[src/rtl/key_conditioner.sv]
// key_conditioner: synchronises and debounces the board push-buttons and
// produces a clean pressed level plus one-cycle press, release and
// auto-repeat pulses. Slide switches are only passed through two flop stages.
module key_conditioner #(
  parameter int NKEYS           = 3,
  parameter int NSW             = 2,
  parameter int DEBOUNCE_CYCLES = 1000000,
  parameter int REPEAT_DELAY    = 25000000,
  parameter int REPEAT_PERIOD   = 5000000
) (
  input  logic             clock50,
  input  logic             reset,
  input  logic [NKEYS-1:0] key_n,
  input  logic [NSW-1:0]   sw_raw,
  output logic [NKEYS-1:0] key_level,
  output logic [NKEYS-1:0] key_press,
  output logic [NKEYS-1:0] key_release,
  output logic [NKEYS-1:0] key_repeat,
  output logic [NSW-1:0]   sw_sync
);

  localparam int CNT_W   = $clog2(DEBOUNCE_CYCLES + 1);
  localparam int RPT_MAX = (REPEAT_DELAY > REPEAT_PERIOD) ? REPEAT_DELAY : REPEAT_PERIOD;
  localparam int RPT_W   = $clog2(RPT_MAX + 1);

  localparam logic [CNT_W-1:0] DB_LAST  = CNT_W'(DEBOUNCE_CYCLES - 1);
  // With auto-repeat disabled RD_LAST is a don't-care; the repeat path is gated off.
  localparam logic [RPT_W-1:0] RD_LAST  = RPT_W'(REPEAT_DELAY - 1);
  localparam logic [RPT_W-1:0] RP_LAST  = RPT_W'(REPEAT_PERIOD - 1);
  localparam logic             REPEAT_EN = (REPEAT_DELAY > 0) ? 1'b1 : 1'b0;

  typedef enum logic [1:0] {
    RELEASED        = 2'd0,
    PRESS_PENDING   = 2'd1,
    HELD            = 2'd2,
    RELEASE_PENDING = 2'd3
  } key_state_e;

  logic [NKEYS-1:0] key_s1_q;
  logic [NKEYS-1:0] key_s2_q;
  logic [NSW-1:0]   sw_s1_q;
  logic [NSW-1:0]   sw_s2_q;

  // Two-flop synchronisers; keys are inverted so 1 means pressed from here on.
  always_ff @(posedge clock50) begin
    if (reset) begin
      key_s1_q <= '0;
      key_s2_q <= '0;
      sw_s1_q  <= '0;
      sw_s2_q  <= '0;
    end else begin
      key_s1_q <= ~key_n;
      key_s2_q <= key_s1_q;
      sw_s1_q  <= sw_raw;
      sw_s2_q  <= sw_s1_q;
    end
  end

  assign sw_sync = sw_s2_q;

  for (genvar k = 0; k < NKEYS; k++) begin : g_key
    key_state_e       state_q;
    logic [CNT_W-1:0] cnt_q;
    logic [RPT_W-1:0] rcnt_q;
    logic             rdone_q;   // first repeat already issued in this hold
    logic             level_q;
    logic             press_q;
    logic             release_q;
    logic             repeat_q;

    // Per-key debounce / auto-repeat state machine with registered pulses.
    always_ff @(posedge clock50) begin
      if (reset) begin
        state_q   <= RELEASED;
        cnt_q     <= '0;
        rcnt_q    <= '0;
        rdone_q   <= 1'b0;
        level_q   <= 1'b0;
        press_q   <= 1'b0;
        release_q <= 1'b0;
        repeat_q  <= 1'b0;
      end else begin
        press_q   <= 1'b0;
        release_q <= 1'b0;
        repeat_q  <= 1'b0;
        case (state_q)
          RELEASED: begin
            if (key_s2_q[k]) begin
              state_q <= PRESS_PENDING;
              cnt_q   <= '0;
            end
          end
          PRESS_PENDING: begin
            if (!key_s2_q[k]) begin
              state_q <= RELEASED;
            end else if (cnt_q == DB_LAST) begin
              state_q <= HELD;
              press_q <= 1'b1;
              level_q <= 1'b1;
              rcnt_q  <= '0;
              rdone_q <= 1'b0;
            end else begin
              cnt_q <= cnt_q + CNT_W'(1);
            end
          end
          HELD: begin
            if (!key_s2_q[k]) begin
              state_q <= RELEASE_PENDING;
              cnt_q   <= '0;
              rcnt_q  <= '0;
              rdone_q <= 1'b0;
            end else if (REPEAT_EN) begin
              // Counter reloads to 0 on each tick, so it never wraps.
              if (rcnt_q == (rdone_q ? RP_LAST : RD_LAST)) begin
                repeat_q <= 1'b1;
                rcnt_q   <= '0;
                rdone_q  <= 1'b1;
              end else begin
                rcnt_q <= rcnt_q + RPT_W'(1);
              end
            end else begin
              rcnt_q <= '0;
            end
          end
          RELEASE_PENDING: begin
            if (key_s2_q[k]) begin
              state_q <= HELD;
              rcnt_q  <= '0;
              rdone_q <= 1'b0;
            end else if (cnt_q == DB_LAST) begin
              state_q   <= RELEASED;
              release_q <= 1'b1;
              level_q   <= 1'b0;
            end else begin
              cnt_q <= cnt_q + CNT_W'(1);
            end
          end
          default: begin
            state_q <= RELEASED;
            cnt_q   <= '0;
            rcnt_q  <= '0;
            rdone_q <= 1'b0;
            level_q <= 1'b0;
          end
        endcase
      end
    end

    assign key_level[k]   = level_q;
    assign key_press[k]   = press_q;
    assign key_release[k] = release_q;
    assign key_repeat[k]  = repeat_q;
  end

endmodule

[config.mk]
export PLATFORM = asap7
export DESIGN_NAME = key_conditioner
export DESIGN_NICKNAME = d
export VERILOG_FILES = /design/src/rtl/key_conditioner.sv
export SDC_FILE = /design/constraint.sdc
export NUM_CORES = 1
export LEC_CHECK = 0
export BUFFER_PORTS_ARGS = -buffer_cell BUFx2_ASAP7_75t_R
export CAP_MARGIN = 40
export CELL_PAD_IN_SITES_DETAIL_PLACEMENT = 0
export CELL_PAD_IN_SITES_GLOBAL_PLACEMENT = 2
export CORE_MARGIN = 1
export CORE_UTILIZATION = 46
export CORNER = WC
export CTS_CLUSTER_SIZE = 14
export DETAILED_ROUTE_END_ITERATION = 6
export GPL_TIMING_DRIVEN = 0
export MAX_ROUTING_LAYER = M5
export PLACE_DENSITY_LB_ADDON = 0.1
export SLEW_MARGIN = 0
export SYNTH_ARGS = -nofsm -noshare
export SYNTH_HDL_FRONTEND = slang
export SYNTH_SLANG_ARGS = --single-unit
[constraint.sdc]
# times in ps, capacitances in fF
create_clock -name clock50 -period 1214 [get_ports clock50]
set_input_delay 60.7 -clock clock50 [delete_from_list [all_inputs] [get_ports clock50]]
set_output_delay 60.7 -clock clock50 [all_outputs]
set_load 2 [all_outputs]
==> results.txt, run 1 <==
status - finished, final reports clean
synth unique cells - 36
Mapped Area - 123 um2
share of post-route cells with drive strength above 1 - 31.6%
Worst Min Path Start - sw_raw[0]
Post-Syn Area per Cell - 0.130 um2
initial drt markers - 154
CTS tree - built
Detailed Route WL - 2150 um
clock skew - 13.6 ps
final setup violating endpoints - 0
Cells after Synth - 947
unrepaired setup endpoints after global routing - no
DIE AREA - 337 um2
WHS Endpoint - sw_s1_q[0]
GRT Util Overall - 10.0%
CP Data Arrival Time - 716 ps
Initial Utilization - 46.5%
Setup TNS - 0 ps
Worst Setup End Kind - flip-flop
core area - 264 um2
Reg area - 48.4 um2
num rows - 60
Ys Warns - 1
Root Buffer - BUFx4
Multi-input gate area - 63.8 um2
Placed Area - 128 um2
Antenna Cells - 0
FF-to-FF Start - g_key[0].cnt_q[0]
Die H - 18.3 um
CTS Sinks - 166
clock transition at the registers of the reported paths - 24 ps
syn nets - 954
Design Area, Final - 135 um2
CP Max Fanout - 10
vias per cell - 7.14
worst vdd ir - 1680 uV
via count - 8,077
hold-critical path depth - 4
Synth Register Bits - 166
largest net degree at the start of global routing - 17
relative slew slack - 52.3%
layout filler cell count - 1,431
clock buffer depth - 2
IO buf count - 19
sequential share of the synthesized area - 39.4%
TritonCTS Buffers - 17
Pwr Density - 1870 nW/um2
latest clock arrival within the worst-skew pair - 130 ps
most common cell after layout, fill and taps aside - DFFHQNx1
R2R Setup Slk - 603 ps
crit share post-route - 50.3%
Final Hold Viols - 0
fin crit period - 611 ps
max_cap viols - 0
GP Congestion - 0.562
r2r worst-path depth - 8
first-pass GRT wire length - 3510 um
Startpoint Class - flip-flop
fmax - 1640 MHz
Pins Over Slew Limit - 0
DRC errors left - 0
Worst R2R End - g_key[0].rcnt_q[13]
vias in the first global route - 7,402
final antenna-violating net count - 0
Die Width - 18.3 um
commonest non-fill, non-tap cells in the layout - DFFHQNx1 (166), BUFx2 (101), INVx1 (90)
hpwl dp - 1550 um
dpl cells - 1,086
H-tree Lvls - 4
Static Leak - 1.78 uW
I/O pin total - 21
Final #Nets - 1,006
Crit Path Category - reg2reg
Req. time, crit path - 1319 ps
DR pass1 iterations - 3
fin cells - 1,131
area grow syn2layout - 9.38%
Min-Delay Path Class - in2reg
Slew @ Worst Pin - 153 ps
drt wl/cell - 1.90 um
grt ovf - 0
==> flip-flops by register name (all words and copies together), names as in the netlist, 3 cells and up <==
signal and flops:
g_key.cnt_q 60, g_key.level_q 3, g_key.press_q 3, g_key.rcnt_q 75, g_key.rdone_q 3, g_key.release_q 3
g_key.repeat_q 3, g_key.state_q 6, key_s1_q 3, key_s2_q 3
==> timing repair <==
action                    4_1_cts  5_1_grt
hold buffers                   13        1
gates resized for setup         0        0
hold endpoints to repair        5        1
setup buffers                   0        0
==> area by class of cell <==
type / instances / area share, %
buffer: 85 / 5.05
inverter: 90 / 2.93
tap: 120 / 2.60
multi-input combinational: 606 / 47.5
sequential: 166 / 36.0
clock buffer: 24 / 3.52
clock inverter: 7 / 0.661
timing repair buffer: 33 / 1.79
==> cell families (layout without fill, tap and decap cells) <==
| logic type | after synthesis | count (layout) | synth area share (%) |
|---|---|---|---|
| XOR/XNOR | 41 | 41 | 5.35 |
| buffers and inverters | 175 | 239 | 8.73 |
| flip-flops | 166 | 166 | 39.4 |
| AND/OR/NAND/NOR | 418 | 418 | 32.4 |
| AO/OA/AOI/OAI | 147 | 147 | 14.2 |
==> Yosys cell counts <==
cell / number / share of area (%)
AND4x1: 14 / 1.2
NOR3x1: 9 / 1.2
NAND2x1: 51 / 3.6
XOR2x2: 20 / 2.6
AND3x1: 64 / 4.6
AOI211x1: 6 / 0.85
BUFx2: 66 / 3.9
OR3x2: 1 / 0.083
OAI21x1: 47 / 4.5
AO32x1: 5 / 0.47
AOI21x1: 10 / 0.95
OA31x2: 2 / 0.36
XNOR2x2: 21 / 2.7
NAND3x1: 1 / 0.13
AND2x2: 49 / 3.5
OR4x1: 49 / 4.1
INVx1: 90 / 3.2
OR5x1: 31 / 2.9
AO22x1: 1 / 0.11
OR4x2: 4 / 0.38
BUFx6f: 3 / 0.36
BUFx4f: 4 / 0.38
AOI221x1: 1 / 0.17
BUFx3: 11 / 0.78
AO21x1: 27 / 1.9
OR5x2: 4 / 0.43
OR2x2: 21 / 1.5
BUFx5: 1 / 0.095
AND5x1: 13 / 1.2
DFFHQNx1: 166 / 39
OA21x2: 10 / 0.83
AO211x2: 3 / 0.57
AO31x2: 2 / 0.38
NOR2x1: 43 / 3.1
OR3x1: 64 / 4.6
OA211x2: 33 / 3.1
==> critical path, stage by stage, from the launching register on <==
cell and delay [ps]:
DFFHQNx1 110, OR4x2 89, OR3x2 72, OR5x1 80, BUFx6f 41, AOI211x1 78, AO21x1 50, OA211x2 41
BUFx6f 23
==> power breakdown <==
group	internal, uW	leakage (uW)	switching [uW]
clock network	65.8	0.108	48.9
logic	2.62	1.26	4.36
registers	128	0.418	0.307
total	196	1.78	53.6
==> metal layers <==
layer,GRT usage [%],routed length [um]
M2,18.7,985
M7,-,0
M6,-,0
M4,1.73,81
M3,15.6,1060
M5,1.45,20
==> metrics by stage <==
stage | setup WS [ps] | power [uW] | util, % | hold slack, ps
2_1_floorplan | 653 | 139 | - | 56.0
3_3_place_gp | 601 | 141 | 48.4 | 71.8
3_5_place_dp | 603 | 141 | 48.4 | 72.8
4_1_cts | 602 | 254 | 50.9 | 1.82
5_1_grt | 582 | 258 | 50.9 | 10.8
6_report | 603 | 252 | 50.9 | 16.4
==> how the worst max path moves through the flow <==
stage | slack (ps) | endpoint | cells past startpoint | start
floorplan | 653 | g_key[0].rcnt_q[13] | 8 | g_key[0].cnt_q[0]
global placement | 601 | g_key[0].rcnt_q[13] | 8 | g_key[0].cnt_q[0]
detailed placement | 603 | g_key[0].rcnt_q[13] | 8 | g_key[0].cnt_q[0]
CTS | 602 | g_key[0].rcnt_q[13] | 8 | g_key[0].cnt_q[0]
global route | 582 | g_key[0].rcnt_q[13] | 8 | g_key[0].cnt_q[0]
finish | 603 | g_key[0].rcnt_q[13] | 8 | g_key[0].cnt_q[0]
Note: power is estimated with default switching activity, not from simulation.
==> inputs of run 2 (changes only) <==
--- a/config.mk
+++ b/config.mk
@@ -10,7 +10,7 @@
 export CELL_PAD_IN_SITES_DETAIL_PLACEMENT = 0
 export CELL_PAD_IN_SITES_GLOBAL_PLACEMENT = 2
 export CORE_MARGIN = 1
-export CORE_UTILIZATION = 46
+export CORE_UTILIZATION = 42
 export CORNER = WC
 export CTS_CLUSTER_SIZE = 14
 export DETAILED_ROUTE_END_ITERATION = 6
==> constraint.sdc (replaced) <==
# times in ps, capacitances in fF
create_clock -name clock50 -period 590 [get_ports clock50]
set_input_delay 29.5 -clock clock50 [delete_from_list [all_inputs] [get_ports clock50]]
set_output_delay 29.5 -clock clock50 [all_outputs]
set_load 2 [all_outputs]
==> run 2 against run 1 <==
  * Global-route usage decreased by 0.29 points
  * Largest power group unchanged
  * Fmax rose by 7.1%
  * First-iteration DRC count grew 29%
==> results.txt, run 2 (synthesis results as in run 1) <==
WHS Endpoint - key_s1_q[1]
largest net degree at the start of global routing - 17 (unchanged)
hold-critical path depth - 6 (+2)
grt ovf - 0 (unchanged)
CP Max Fanout - 10 (unchanged)
via count - 8,042 (-0.43%)
FF-to-FF Start - g_key[0].cnt_q[0]
Util after Layout - 46.6% (-4.3 points)
sw power - 111 uW (+110%)
worst vdd ir - 1660 uV (-1.1%)
fmax - 1750 MHz (+7.1%)
vias per cell - 7.00 (-2.0%)
I/O pin total - 21 (unchanged)
unrepaired setup endpoints after global routing - no
Static Leak - 1.80 uW (+1.1%)
H-tree Lvls - 4 (unchanged)
most flop-heavy register - g_key.rcnt_q
final setup violating endpoints - 0 (unchanged)
max_cap viols - 0 (unchanged)
CTS Sinks - 166 (unchanged)
status - finished, final reports clean
DRC errors left - 0 (unchanged)
Reg power frac - 51.8% (+0.7 points)
Pins Over Slew Limit - 0 (unchanged)
final antenna-violating net count - 0 (unchanged)
num rows - 63 (+5.0%)
r2r worst-path depth - 9 (+1)
Antenna Cells - 0 (unchanged)
Die Width - 19.1 um (+4.1%)
max FFs per register - 75 (unchanged)
most common cell after layout, fill and taps aside - DFFHQNx1
Min-Delay Path Class - in2reg
Final Hold Viols - 0 (unchanged)
Worst R2R End - g_key[0].rcnt_q[13]
Largest regs - g_key.rcnt_q: 75 flops, g_key.cnt_q: 60 flops, g_key.state_q: 6 flops
Initial Utilization - 42.4% (-4.2 points)
drt wl/cell - 1.91 um (+0.45%)
Startpoint Class - flip-flop
crit share post-route - 96.7% (+46 points)
Req. time, crit path - 696 ps (-623 ps)
layout filler cell count - 1,488 (+4.0%)
share of post-route cells with drive strength above 1 - 32.5% (+0.90 points)
Worst Min Path Start - key_n[1]
Pwr Density - 3770 nW/um2 (+100%)
Die H - 19.1 um (+4.1%)
first-pass GRT wire length - 3590 um (+2.3%)
fin cells - 1,149 (+1.6%)
CTS tree - built
dpl cells - 1,092 (+0.55%)
TritonCTS Buffers - 17 (unchanged)
DIE AREA - 365 um2 (+8.5%)
GP Congestion - 0.557 (-0.94%)
vias in the first global route - 7,513 (+1.5%)
Final #Nets - 1,017 (+1.1%)
CP Data Arrival Time - 676 ps (-40 ps)
Clock power frac - 45.1% (-0.5 points)
Worst Setup End Kind - flip-flop
area grow syn2layout - 10.1%
hpwl dp - 1580 um (+2.0%)
clock skew - 9.44 ps (-4.14 ps)
CP Launch Point - g_key[0].cnt_q[0]
clock buffer depth - 2 (unchanged)
Gate power share - 3.2% (about the same)
core area - 290 um2 (+9.9%)
initial drt markers - 198 (+29%)
IO buf count - 19 (unchanged)
clock transition at the registers of the reported paths - 25 ps (about the same)
Tot Pwr - 510 uW (+100%)
Setup TNS - 0 ps (unchanged)
commonest non-fill, non-tap cells in the layout - DFFHQNx1 (166), BUFx2 (111), INVx1 (90)
GRT Util Overall - 9.75% (-0.29 points)
Root Buffer - BUFx4
Crit Path Category - reg2reg
Slew @ Worst Pin - 136 ps (-16.9 ps)
Sw Share - 21.7% (+0.44 points)
R2R Setup Slk - 19 ps (-584 ps)
fin crit period - 571 ps (-40.5 ps)
relative slew slack - 57.6% (+5.3 points)
P_int - 398 uW (+100%)
DR pass1 iterations - 4 (+1)
Detailed Route WL - 2200 um (+2.0%)
latest clock arrival within the worst-skew pair - 128 ps (-2 ps)
run 2: cell count changes in the layout (fill, tap and decap cells not counted):
cell,change
NOR3x1,-1
INVx3,+3
BUFx3,-1
BUFx10,+2
BUFx2,+10
BUFx4f,-2
BUFx6f,+2
BUFx24,-1
CKINVDCx6p67,-1
NOR3x2,+1
run 2: repair_timing:
item | 4_1_cts | 5_1_grt
setup endpoints to repair | 4 | 9
gates cloned | 0 | 0
setup buffers | 1 | 4
pin swaps | 0 | 2
gates resized for setup | 0 | 2
endpoints found under the hold margin | 9 | 0
hold buffers | 20 | 0
run 2: power groups by stage:
stage / Clock [uW] / Sequential (uW) / Combinational, uW
after floorplan: 0 / 273 / 11.6
after global placement: 0 / 273 / 14.9
after detailed placement: 0 / 273 / 14.7
after CTS: 234 / 264 / 16.4
after global routing: 242 / 264 / 17.3
final: 230 / 264 / 16.2
run 2: worst max-delay path by stage:
stage | endpoint | slack (ps)
floorplan | g_key[0].rcnt_q[13] | 29
global placement | g_key[0].rcnt_q[13] | -24
detailed placement | g_key[0].rcnt_q[13] | -21
CTS | g_key[0].rcnt_q[17] | 6
global route | g_key[1].rcnt_q[12] | 5
finish | g_key[0].rcnt_q[13] | 19
run 2: per-stage QoR:
step	cell area, um2	hold slack (ps)	setup slack, ps
CTS	135	2.81	5.79
global placement	128	48.8	-23.8
global route	135	2.45	4.60
detailed placement	128	49.3	-21.1
finish	135	9.60	19.3
floorplan	123	24.8	28.7
run 2: worst max-delay path, cell delays in order (launching register included):
cell and delay, ps:
DFFHQNx1 106, OR4x2 94, OR3x2 66, OR5x1 79, BUFx6f 42, AOI211x1 30
BUFx6f 38, AO21x1 28, OA211x2 40, BUFx6f 23
run 2: layer usage:
| layer | routed length [um] | share of wire, % | global-route usage (%) |
|---|---|---|---|
| M3 | 1050 | 48 | 14.6 |
| M5 | 27 | 1.2 | 1.72 |
| M7 | 0 | 0 | - |
| M4 | 84 | 3.8 | 1.76 |
| M6 | 0 | 0 | - |
| M2 | 1030 | 47 | 18.4 |
run 2: area by class of cell:
type / count / area (um2) / area share (%)
Inverter: 90 / 3.94 / 2.91
Clock buffer: 23 / 4.48 / 3.31
Tap cell: 126 / 3.67 / 2.71
Multi-Input combinational cell: 606 / 64.0 / 47.3
Clock inverter: 9 / 0.758 / 0.560
Timing Repair Buffer: 44 / 3.28 / 2.42
Sequential cell: 166 / 48.4 / 35.8
Buffer: 85 / 6.85 / 5.06
==> inputs of run 3 (changes only) <==
--- a/config.mk
+++ b/config.mk
@@ -5,7 +5,7 @@
 export SDC_FILE = /design/constraint.sdc
 export NUM_CORES = 1
 export LEC_CHECK = 0
-export BUFFER_PORTS_ARGS = -buffer_cell BUFx2_ASAP7_75t_R
+export BUFFER_PORTS_ARGS = -buffer_cell BUFx4_ASAP7_75t_R
 export CAP_MARGIN = 40
 export CELL_PAD_IN_SITES_DETAIL_PLACEMENT = 0
 export CELL_PAD_IN_SITES_GLOBAL_PLACEMENT = 2
@@ -16,7 +16,7 @@
 export DETAILED_ROUTE_END_ITERATION = 6
 export GPL_TIMING_DRIVEN = 0
 export MAX_ROUTING_LAYER = M5
-export PLACE_DENSITY_LB_ADDON = 0.1
+export PLACE_DENSITY = 0.87
 export SLEW_MARGIN = 0
 export SYNTH_ARGS = -nofsm -noshare
 export SYNTH_HDL_FRONTEND = slang
==> run 3 against run 2 <==
  * Clock skew is 0.32 ps lower
  * Core utilization up 0.44 points
  * Non-clock buffer count shrank 4
  * Combinational power is 2% higher
  * Flip-flop and latch count unchanged
  * Largest power group unchanged
  * Critical endpoint unchanged
==> results.txt, run 3 (synthesis results as in run 1) <==
status - finished, final reports clean
Final Hold Viols - 0 (unchanged)
DIE AREA - 365 um2 (unchanged)
Req. time, crit path - 697 ps (+2 ps)
Root Buffer - BUFx4
relative slew slack - 58.1% (+0.54 points)
fin crit period - 571 ps (+0.475 ps)
clock buffer depth - 2 (unchanged)
Sw Share - 21.6% (-0.12 points)
M4 wire length - 112 um (+33%)
CP Max Fanout - 10 (unchanged)
vias in the first global route - 7,594 (+1.1%)
initial drt markers - 146 (-26%)
commonest non-fill, non-tap cells in the layout - DFFHQNx1 (166), INVx1 (90), BUFx2 (87)
Pwr Density - 3950 nW/um2 (+4.8%)
Detailed Route WL - 2160 um (-1.6%)
TritonCTS Buffers - 17 (unchanged)
Final #Nets - 1,013 (-0.39%)
grt ovf - 0 (unchanged)
Clock power frac - 48.0% (+2.9 points)
Fin Hold WS - 19.1 ps (+9.55 ps)
final setup violating endpoints - 0 (unchanged)
final antenna-violating net count - 0 (unchanged)
layout filler cell count - 1,472 (-1.1%)
most common cell after layout, fill and taps aside - DFFHQNx1
hold-critical path depth - 6 (unchanged)
fmax - 1750 MHz (about the same)
CP dominant cell by count - BUFx6f
Slew @ Worst Pin - 134 ps (-1.72 ps)
Min-Delay Path Class - in2reg
Die H - 19.1 um (unchanged)
unrepaired setup endpoints after global routing - no
DR pass1 iterations - 3 (-1)
CP Data Arrival Time - 678 ps (+2 ps)
Tot Pwr - 540 uW (+5.8%)
worst vdd ir - 1590 uV (-4.3%)
first-pass GRT wire length - 3550 um (-1.1%)
core area - 290 um2 (unchanged)
hpwl dp - 1520 um (-3.6%)
num rows - 63 (unchanged)
clock transition at the registers of the reported paths - 25 ps (about the same)
Die Width - 19.1 um (unchanged)
Multi-input gate area - 63.8 um2 (-0.21%)
via count - 8,139 (+1.2%)
Design Area, Final - 137 um2 (+0.95%)
latest clock arrival within the worst-skew pair - 128 ps (about the same)
Util after Layout - 47.1% (+0.44 points)
Startpoint Class - flip-flop
Worst Setup End Kind - flip-flop
Worst path depth - 9 (unchanged)
CP max stage delay - 106 ps (about the same)
Reg power frac - 48.9% (-2.9 points)
max FFs per register - 75 (unchanged)
H-tree Lvls - 4 (unchanged)
Crit Path Category - reg2reg
Gate power share - 3.1% (about the same)
post-cts resize count - 0 (unchanged)
r2r worst-path depth - 9 (unchanged)
max_cap viols - 0 (unchanged)
DRC errors left - 0 (unchanged)
Pins Over Slew Limit - 0 (unchanged)
I/O pin total - 21 (unchanged)
Initial Utilization - 42.4% (unchanged)
CTS tree - built
drt wl/cell - 1.89 um (-1.3%)
area grow syn2layout - 11.1%
crit share post-route - 96.8% (about the same)
CP cell instances - OR4x2 > OR3x2 > OR5x1 > BUFx6f > AOI211x1 > BUFx6f > AO21x1 > OA211x2 > BUFx6f
Largest regs - g_key.rcnt_q: 75 flops, g_key.cnt_q: 60 flops, g_key.state_q: 6 flops
Routed M2 length - 989 um (-4.0%)
clock skew - 9.12 ps (-0.321 ps)
Worst Path Buf+Inv - 3 (unchanged)
GRT Util Overall - 9.63% (-0.13 points)
share of post-route cells with drive strength above 1 - 32.1% (-0.36 points)
vias per cell - 7.11 (+1.6%)
IO buf count - 19 (unchanged)
GP Congestion - 0.559 (+0.32%)
Worst path top cell family by delay - simple AND/OR/NAND/NOR gates
Crit-path slowest cell - DFFHQNx1
Static Leak - 1.84 uW (+2.1%)
Reg area - 48.4 um2 (unchanged)
P_int - 421 uW (+5.9%)
Placed Area - 129 um2 (+0.43%)
CTS Sinks - 166 (unchanged)
largest net degree at the start of global routing - 17 (unchanged)
M3 wire len - 1040 um (-1.5%)
Antenna Cells - 0 (unchanged)
most flop-heavy register - g_key.rcnt_q
sw power - 117 uW (+5.2%)
## run 3: changes by cell type in the layout (fill, tap and decap cells not counted), moves of 2 or more
cell / before / now
BUFx24: 1 / 3
BUFx4: 1 / 20
INVx3: 6 / 2
BUFx2: 111 / 87
## run 3: cell type report
cell class / instances / share of cell area [%]
Inverter: 90 / 2.88
Sequential cell: 166 / 35.4
Multi-Input combinational cell: 606 / 46.7
Timing Repair Buffer: 40 / 2.59
Tap cell: 126 / 2.69
Clock inverter: 8 / 0.918
Clock buffer: 24 / 3.80
Buffer: 85 / 4.97
## run 3: worst paths after layout
check	slack [ps]	start	end
worst max register to register	19	g_key[0].cnt_q[0]	g_key[0].rcnt_q[13]
worst min register to register	66	key_s1_q[2]	key_s2_q[2]
worst min-delay path	19	key_n[1]	key_s1_q[1]
worst max-delay path	19	g_key[0].cnt_q[0]	g_key[0].rcnt_q[13]
## run 3: routing by layer
layer	GRT usage (%)	part of all wire [%]	up-vias
M7	-	0	-
M6	-	0	0
M5	1.19	0.88	0
M4	2.24	5.2	21
M3	14.5	48	246
M2	18.1	46	4454
M1	-	-	3418
## run 3: metrics by stage
stage / setup WS, ps / std cells / TNS [ps]
6_report: 18.8 / 1145 / 0
5_1_grt: 0.613 / 1145 / 0
4_1_cts: 17.4 / 1145 / 0
3_5_place_dp: -16.3 / 1092 / -16.3
3_3_place_gp: -15.4 / 1092 / -15.4
2_1_floorplan: 28.7 / 947 / 0
## run 3: power by group through the flow
stage                     combinational [uW]  sequential [uW]  clock, uW
final                                   16.6              264        259
after global routing                    17.6              264        271
after CTS                               16.8              264        262
after detailed placement                15.0              273          0
after global placement                  15.0              273          0
after floorplan                         11.6              273          0
## run 3: timing repair
action,4_1_cts,5_1_grt
hold buffers,20,0
endpoints found under the setup margin,1,0
setup buffers,1,0
hold endpoints to repair,9,0
## run 3: worst min-delay path, cell delays in order
cell and delay, ps:
BUFx2 19, BUFx2 23, BUFx4 30, BUFx2 25
NOR2x1 13, BUFx2 27
